==> src/rtl/runway_pkg.sv <==
// Shared definitions for the runway lamp path: legal lamp patterns,
// lamp driver state enum and the pattern legality check.
package runway_pkg;

    // The four patterns the upstream direction FSM is allowed to produce
    localparam logic [2:0] PAT_ALPHA = 3'b101;
    localparam logic [2:0] PAT_BETA  = 3'b010;
    localparam logic [2:0] PAT_CHI   = 3'b001;
    localparam logic [2:0] PAT_DELTA = 3'b100;

    typedef enum logic [1:0] {
        BLANK = 2'd0,
        DWELL = 2'd1,
        HOLD  = 2'd2
    } lamp_state_t;

    // Exact-match case: any X/Z bit falls through to the default and
    // reports the pattern as illegal.
    function automatic logic is_legal_pattern(input logic [2:0] pat);
        case (pat)
            PAT_ALPHA, PAT_BETA, PAT_CHI, PAT_DELTA: return 1'b1;
            default:                                 return 1'b0;
        endcase
    endfunction

endpackage

==> src/rtl/runway_lamp_driver_if.sv <==
// Pattern/lamp bundle between the direction FSM (master) and the
// runway lamp driver (slave).
interface runway_lamp_driver_if #(
    parameter int PWM_BITS = 4
);
    logic [2:0]          pat_in;
    logic                pat_valid;
    logic [PWM_BITS-1:0] bright;
    logic [2:0]          lamps;
    logic                busy;
    logic                illegal_seen;
    logic [7:0]          change_cnt;

    modport master (
        output pat_in, pat_valid, bright,
        input  lamps, busy, illegal_seen, change_cnt
    );

    modport slave (
        input  pat_in, pat_valid, bright,
        output lamps, busy, illegal_seen, change_cnt
    );
endinterface

==> src/rtl/runway_lamp_driver_lamp_pwm.sv <==
// Lamp dimmer: free-running PWM counter compared against the brightness
// level. Full-scale brightness forces the lamps permanently on.
module lamp_pwm #(
    parameter int PWM_BITS = 4
) (
    input  logic                clk,
    input  logic                reset,
    input  logic [PWM_BITS-1:0] bright,
    output logic                pwm_on
);
    logic [PWM_BITS-1:0] pwm_cnt_reg;
    logic                pwm_on_reg;

    // Counter wraps naturally; the compare result is registered so the
    // lamp gate only ever sees a flop.
    always_ff @(posedge clk) begin
        if (reset) begin
            pwm_cnt_reg <= '0;
            pwm_on_reg  <= 1'b0;
        end else begin
            pwm_cnt_reg <= pwm_cnt_reg + 1'b1;
            pwm_on_reg  <= (bright == '1) || (pwm_cnt_reg < bright);
        end
    end

    assign pwm_on = pwm_on_reg;
endmodule

==> src/rtl/runway_lamp_driver.sv <==
// Runway lamp driver: shows the pattern from the direction FSM on the three
// runway lamps, holds each accepted pattern for at least DWELL cycles,
// flags illegal patterns and counts pattern changes (saturating).
// Optional PWM dimming is enabled by defining LAMP_PWM_EN.
module runway_lamp_driver #(
    parameter int DWELL    = 8,
    parameter int PWM_BITS = 4
) (
    input  logic                 clk,
    input  logic                 reset,
    runway_lamp_driver_if.slave  bus
);
    import runway_pkg::*;

    // The state literal DWELL is shadowed by the parameter of the same
    // name, so states are referenced through the package scope.
    localparam logic [7:0] DWELL_RELOAD = 8'(DWELL - 1);

    lamp_state_t state_reg;
    logic [2:0]  cur_pat_reg;
    logic [7:0]  dwell_cnt_reg;
    logic        busy_reg;
    logic        illegal_reg;
    logic [7:0]  change_cnt_reg;
    logic        pwm_on;

    logic        pat_legal;
    logic        ready;
    logic        take;
    logic        flag_illegal;

    // Acceptance decision. The last dwell cycle (count at zero) is also the
    // first point a new pattern may be taken, so a pattern accepted at edge N
    // is shown for exactly DWELL cycles before the next one can replace it.
    always_comb begin
        pat_legal    = is_legal_pattern(bus.pat_in);
        ready        = (state_reg == runway_pkg::HOLD) ||
                       ((state_reg == runway_pkg::DWELL) && (dwell_cnt_reg == 8'd0));
        take         = bus.pat_valid && pat_legal &&
                       ((state_reg == runway_pkg::BLANK) ||
                        (ready && (bus.pat_in != cur_pat_reg)));
        flag_illegal = bus.pat_valid && !pat_legal &&
                       ((state_reg == runway_pkg::BLANK) || ready);
    end

    // Lamp state machine with registered busy/illegal/count outputs
    always_ff @(posedge clk) begin
        if (reset) begin
            state_reg      <= runway_pkg::BLANK;
            cur_pat_reg    <= 3'b000;
            dwell_cnt_reg  <= 8'd0;
            busy_reg       <= 1'b0;
            illegal_reg    <= 1'b0;
            change_cnt_reg <= 8'd0;
        end else begin
            if (flag_illegal) begin
                illegal_reg <= 1'b1;
            end
            if (take) begin
                cur_pat_reg   <= bus.pat_in;
                dwell_cnt_reg <= DWELL_RELOAD;
                state_reg     <= runway_pkg::DWELL;
                busy_reg      <= 1'b1;
                if (change_cnt_reg != 8'hFF) begin
                    change_cnt_reg <= change_cnt_reg + 8'd1;
                end
            end else begin
                case (state_reg)
                    runway_pkg::DWELL: begin
                        if (dwell_cnt_reg == 8'd0) begin
                            state_reg <= runway_pkg::HOLD;
                            busy_reg  <= 1'b0;
                        end else begin
                            dwell_cnt_reg <= dwell_cnt_reg - 8'd1;
                        end
                    end
                    default: begin
                        busy_reg <= 1'b0;
                    end
                endcase
            end
        end
    end

`ifdef LAMP_PWM_EN
    lamp_pwm #(
        .PWM_BITS (PWM_BITS)
    ) u_lamp_pwm (
        .clk    (clk),
        .reset  (reset),
        .bright (bus.bright),
        .pwm_on (pwm_on)
    );
`else
    // Brightness has no effect without the dimmer
    logic unused_bright;
    assign unused_bright = ^bus.bright;
    assign pwm_on        = 1'b1;
`endif

    // cur_pat_reg is 000 whenever the driver is blank, so gating it with the
    // PWM enable covers every state.
    genvar gi;
    generate
        for (gi = 0; gi < 3; gi++) begin : g_lamp
            assign bus.lamps[gi] = cur_pat_reg[gi] & pwm_on;
        end
    endgenerate

    assign bus.busy         = busy_reg;
    assign bus.illegal_seen = illegal_reg;
    assign bus.change_cnt   = change_cnt_reg;
endmodule

==> src/flat_wrapper.sv <==
// flat-port wrapper written by rule: the top's interface ports become plain ports
module runway_lamp_driver_flat import runway_pkg::*;
#(
    parameter int DWELL    = 8,
    parameter int PWM_BITS = 4
)
  (clk, reset, bus_pat_in, bus_pat_valid, bus_bright, bus_lamps, bus_busy, bus_illegal_seen, bus_change_cnt);
  runway_lamp_driver_if #(.PWM_BITS(PWM_BITS)) bus_i ();
  input  logic clk;
  input  logic reset;
  input wire logic [$bits(bus_i.pat_in)-1:0] bus_pat_in;
  input wire logic [$bits(bus_i.pat_valid)-1:0] bus_pat_valid;
  input wire logic [$bits(bus_i.bright)-1:0] bus_bright;
  output wire logic [$bits(bus_i.lamps)-1:0] bus_lamps;
  output wire logic [$bits(bus_i.busy)-1:0] bus_busy;
  output wire logic [$bits(bus_i.illegal_seen)-1:0] bus_illegal_seen;
  output wire logic [$bits(bus_i.change_cnt)-1:0] bus_change_cnt;
  assign bus_i.pat_in = bus_pat_in;
  assign bus_i.pat_valid = bus_pat_valid;
  assign bus_i.bright = bus_bright;
  assign bus_lamps = bus_i.lamps;
  assign bus_busy = bus_i.busy;
  assign bus_illegal_seen = bus_i.illegal_seen;
  assign bus_change_cnt = bus_i.change_cnt;
  runway_lamp_driver #(.DWELL(DWELL), .PWM_BITS(PWM_BITS)) u_core (.clk(clk), .reset(reset), .bus(bus_i));
endmodule
==> config.mk <==
export PLATFORM = ihp-sg13g2
export DESIGN_NAME = runway_lamp_driver_flat
export DESIGN_NICKNAME = d
export VERILOG_FILES = /design/src/rtl/runway_pkg.sv /design/src/rtl/runway_lamp_driver_if.sv /design/src/rtl/runway_lamp_driver_lamp_pwm.sv /design/src/rtl/runway_lamp_driver.sv /design/src/flat_wrapper.sv
export SDC_FILE = /design/constraint.sdc
export NUM_CORES = 1
export LEC_CHECK = 0
export BUFFER_PORTS_ARGS = -buffer_cell sg13g2_buf_2
export CORE_MARGIN = 20
export CORE_UTILIZATION = 35
export DETAILED_ROUTE_END_ITERATION = 10
export GPL_TIMING_DRIVEN = 0
export PLACE_DENSITY = 0.64
export SLEW_MARGIN = 20
export SYNTH_ARGS = -nofsm -noshare
export SYNTH_HDL_FRONTEND = slang
export SYNTH_SLANG_ARGS = --single-unit
==> constraint.sdc <==
create_clock -name clk -period 1.45 [get_ports clk]
set_input_delay 0.29 -clock clk [delete_from_list [all_inputs] [get_ports clk]]
set_output_delay 0.29 -clock clk [all_outputs]
set_load 0.1 [all_outputs]
==> run_summary.xml <==
<?xml version="1.0" encoding="UTF-8"?>
<metrics>
  <group name="run_status">
    <metric name="status" unit="">completed</metric>
  </group>
  <group name="logic_synthesis">
    <metric name="ys.flop_type" unit="">dfrbpq_1</metric>
    <metric name="netlist_instances" unit="">143</metric>
    <metric name="syn_area" unit="mm2">0.002283</metric>
    <metric name="ys_seq_elements" unit="">23</metric>
    <metric name="yosysWarningCount" unit="">1</metric>
    <metric name="count_of_cell_types_in_the_netlist" unit="">28</metric>
    <metric name="postSynthAreaPerCell" unit="um2">15.96</metric>
    <metric name="seq_area_frac_synth" unit="%">49.36</metric>
  </group>
  <group name="sta">
    <metric name="rsz0062_at_grt" unit="">no</metric>
    <metric name="skew" unit="ns">0.006474</metric>
    <metric name="report.final.slew_viol_count" unit="">0</metric>
    <metric name="slew-limit-headroom" unit="%">88.11</metric>
    <metric name="period_needed" unit="ns">1.350</metric>
    <metric name="maxClockFrequency" unit="GHz">0.7406</metric>
    <metric name="final-hold-violation-count" unit="">0</metric>
    <metric name="setup-tns-final" unit="ns">0</metric>
    <metric name="worst_pin_slew" unit="ns">0.2982</metric>
    <metric name="number_of_max_fanout_violations_in_the_final_report" unit="">0</metric>
    <metric name="setup_viol_count_final" unit="">0</metric>
    <metric name="timing.final.crit_share" unit="%">93.12</metric>
  </group>
  <group name="detailed_routing">
    <metric name="drc_errors" unit="">0</metric>
    <metric name="antenna_left" unit="">0</metric>
    <metric name="vias_per_cell" unit="">5.291</metric>
    <metric name="route.layer.metal2.wl" unit="mm">2.199</metric>
    <metric name="wl" unit="mm">3.896</metric>
    <metric name="topRoutingLayerUsed" unit="">Metal4</metric>
    <metric name="num_vias" unit="">1037</metric>
    <metric name="dr_wl_metal3" unit="mm">1.632</metric>
    <metric name="drt_first_pass_iters" unit="">4</metric>
    <metric name="metal4RoutedLength" unit="um">63</metric>
    <metric name="drt-wirelength-per-cell" unit="um">19.88</metric>
    <metric name="drt_first_iter_violations" unit="">37</metric>
  </group>
  <group name="floorplan">
    <metric name="num_rows" unit="">20</metric>
    <metric name="pin_count" unit="">23</metric>
    <metric name="n_tap_cell" unit="">0</metric>
    <metric name="die_wd" unit="um">120.8</metric>
    <metric name="die-height" unit="um">120.8</metric>
    <metric name="floorplan.core_area" unit="mm2">0.006060</metric>
    <metric name="dieArea" unit="mm2">0.01458</metric>
    <metric name="initial_utilization" unit="%">37.66</metric>
  </group>
  <group name="placed_design">
    <metric name="finalWeightedCongestion" unit="">0.4830</metric>
    <metric name="port_buffers" unit="">18</metric>
    <metric name="place_hpwl" unit="mm">3.006</metric>
  </group>
  <group name="worst_setup_path">
    <metric name="worstReg2RegStart" unit="">u_core.state_reg[0]</metric>
    <metric name="endpoint_kind" unit="">register</metric>
    <metric name="worst_setup_path_endpoint" unit="">u_core.cur_pat_reg[2]</metric>
    <metric name="critical_path_peak_fanout" unit="">8</metric>
    <metric name="worst_r2r_endpoint" unit="">u_core.cur_pat_reg[2]</metric>
    <metric name="critical_path_class" unit="">reg2reg</metric>
    <metric name="crit_path_start" unit="">u_core.state_reg[0]</metric>
    <metric name="reg2reg_setup_slack" unit="ns">0.1</metric>
    <metric name="worstPathArrival" unit="ns">1.43</metric>
    <metric name="worst_setup_path_start_kind" unit="">register</metric>
    <metric name="worst-r2r-cell-count" unit="">8</metric>
    <metric name="critPathRequiredTime" unit="ns">1.53</metric>
  </group>
  <group name="finish">
    <metric name="num-nets-final" unit="">206</metric>
    <metric name="areaGrowthSynthToFinish" unit="%">21.86</metric>
    <metric name="utilization" unit="%">45.90</metric>
    <metric name="insertedDiodeCount" unit="">0</metric>
    <metric name="fillerInstances" unit="">378</metric>
    <metric name="post_route_cells_drive_above_1_share" unit="%">21.43</metric>
  </group>
  <group name="global_route">
    <metric name="grt_max_degree" unit="">9</metric>
    <metric name="grt_pass1_vias" unit="">1087</metric>
    <metric name="number_of_antenna_violations_at_the_first_check_in_global_routing" unit="">0</metric>
    <metric name="grt_overflow_total" unit="">0</metric>
    <metric name="track_usage" unit="%">4.031</metric>
    <metric name="grt_first_pass_wirelength" unit="mm">6.372</metric>
  </group>
  <group name="pwr">
    <metric name="p_comb_share" unit="%">14.7</metric>
    <metric name="power.sequential.fraction" unit="%">65.3</metric>
    <metric name="peakVddDrop" unit="mV">3.002</metric>
    <metric name="p_sw_share" unit="%">21.67</metric>
    <metric name="internal_power" unit="W">0.001110</metric>
    <metric name="net-switching-power" unit="W">0.0003071</metric>
    <metric name="p_leak" unit="nW">213.6</metric>
    <metric name="clkPwrFrac" unit="%">19.9</metric>
    <metric name="powerDensity" unit="mW/mm2">509.5</metric>
  </group>
  <group name="clock_network">
    <metric name="clock_path_buffers" unit="">2</metric>
    <metric name="clkTransAtPathRegs" unit="ns">0.05</metric>
    <metric name="cts_tree" unit="">built</metric>
    <metric name="ctsHtreeMaxLevel" unit="">2</metric>
    <metric name="clockRootBuffer" unit="">buf_4</metric>
    <metric name="cts-buffers-inserted" unit="">5</metric>
    <metric name="clock_sinks" unit="">23</metric>
    <metric name="clock_latency_at_the_later_pin_of_the_worst_skew_pair" unit="ns">0.19</metric>
  </group>
  <group name="run">
    <metric name="total_of_max_cap_violations" unit="">0</metric>
  </group>
  <group name="min_path">
    <metric name="hp-class" unit="">in2reg</metric>
  </group>
</metrics>
cells in the mapped netlist, types with 2 or more instances:
cell type / n / area (um2)
nor2b_1: 4 / 36.29
o21ai_1: 10 / 90.72
dfrbpq_1: 23 / 1127
mux2_1: 7 / 127.0
nand2_1: 13 / 94.35
nor4_2: 2 / 43.55
nor4_1: 6 / 65.32
nand4_1: 2 / 21.77
buf_1: 2 / 14.52
nand2b_1: 4 / 36.29
inv_1: 11 / 59.88
xor2_1: 3 / 43.55
xnor2_1: 2 / 29.03
nor3_1: 7 / 63.50
nand3_1: 2 / 18.14
nor2_1: 16 / 116.1
and2_1: 6 / 54.43
a21oi_1: 13 / 117.9
placed cells by master (no fill, tap or decap):
cell	count
nor2_2	1
nor4_2	4
or4_1	1
dfrbpq_1	13
or3_1	1
inv_1	12
nor4_1	4
a22oi_1	1
buf_4	6
mux2_1	7
a21oi_1	13
nor2b_1	4
and3_1	1
xor2_1	3
xnor2_1	2
and4_1	1
buf_2	20
nand2_1	13
dfrbpq_2	10
nand3_1	2
buf_1	7
nor2_1	15
a21o_1	1
nand3b_1	1
or2_2	1
nor3_1	7
tiehi	23
nand2b_1	4
and2_1	6
nand4_1	2
o21ai_1	10
cell families (layout without fill, tap and decap cells):
logic type,Yosys count,count (layout),share of synthesized area [%]
compound gates,25,25,10.17
other cells,1,23,0.3180
buf+inv,14,45,3.895
xor+xnor,5,5,3.180
flops,23,23,49.36
simple gates,68,68,27.50
mux,7,7,5.564
power by group through the flow:
stage	clock, W	combinational (W)	sequential [W]
2_1_floorplan	0	0.000100	0.000988
3_3_place_gp	0	0.000198	0.000935
3_5_place_dp	0	0.000203	0.000936
4_1_cts	0.000293	0.000206	0.000924
5_1_grt	0.000319	0.000225	0.000928
6_report	0.000283	0.000209	0.000926
how the worst min path moves through the flow:
stage,cells after the start,to,slack [ns],from
3_5_place_dp,2,u_core.bus.illegal_seen,0.29,u_core.bus.illegal_seen
5_1_grt,3,u_core.cur_pat_reg[1],0.30,bus_pat_in[1]
3_3_place_gp,2,u_core.bus.illegal_seen,0.28,u_core.bus.illegal_seen
2_1_floorplan,2,u_core.dwell_cnt_reg[7],0.28,u_core.dwell_cnt_reg[7]
4_1_cts,3,u_core.cur_pat_reg[1],0.29,bus_pat_in[1]
6_report,3,u_core.cur_pat_reg[1],0.29,bus_pat_in[1]
timing repair:
action / 4_1_cts / 5_1_grt
setup buffers: 2 / 1
setup endpoints to repair: 11 / 8
resized for setup: 1 / 7
hold buffers: 0 / 0
pin swaps: 2 / 3
metrics by stage:
| step | cells | area (um2) | power (W) | hold slack (ns) | setup slack [ns] |
|---|---|---|---|---|---|
| after detailed placement | 186 | 2640 | 0.001139 | 0.2943 | -0.3715 |
| final | 196 | 2781 | 0.001417 | 0.2943 | 0.09970 |
| after floorplan | 165 | 2455 | 0.001088 | 0.2831 | 0.04570 |
| after global routing | 196 | 2781 | 0.001472 | 0.3020 | 0.001512 |
| after global placement | 183 | 2618 | 0.001133 | 0.2796 | -0.1620 |
| after CTS | 195 | 2742 | 0.001423 | 0.2909 | 0.01012 |
layer usage:
layer,vias to the layer above,global-route usage [%]
Metal2,434,10.75
Metal1,595,-
Metal4,0,0
Metal3,8,5.979
Metal5,-,0
worst max-delay path, stage by stage, from the launching register on:
cell and delay, ns:
dfrbpq_2 0.22, nor2_1 0.06, or4_1 0.20, and3_1 0.11
o21ai_1 0.14, buf_4 0.14, buf_2 0.13, mux2_1 0.18
nor2_1 0.05
final cells by class:
type	instances	area, um2	share of cell area (%)
buffer	3	29.03	1.044
clock buffer	6	79.83	2.870
clock inverter	1	5.443	0.1957
inverter	11	59.88	2.153
multi-input combinational	105	1085	39.01
sequential	23	1145	41.16
tie	23	166.9	6.001
timing repair buffer	24	210.5	7.567
(Power assumes the default switching activity.)
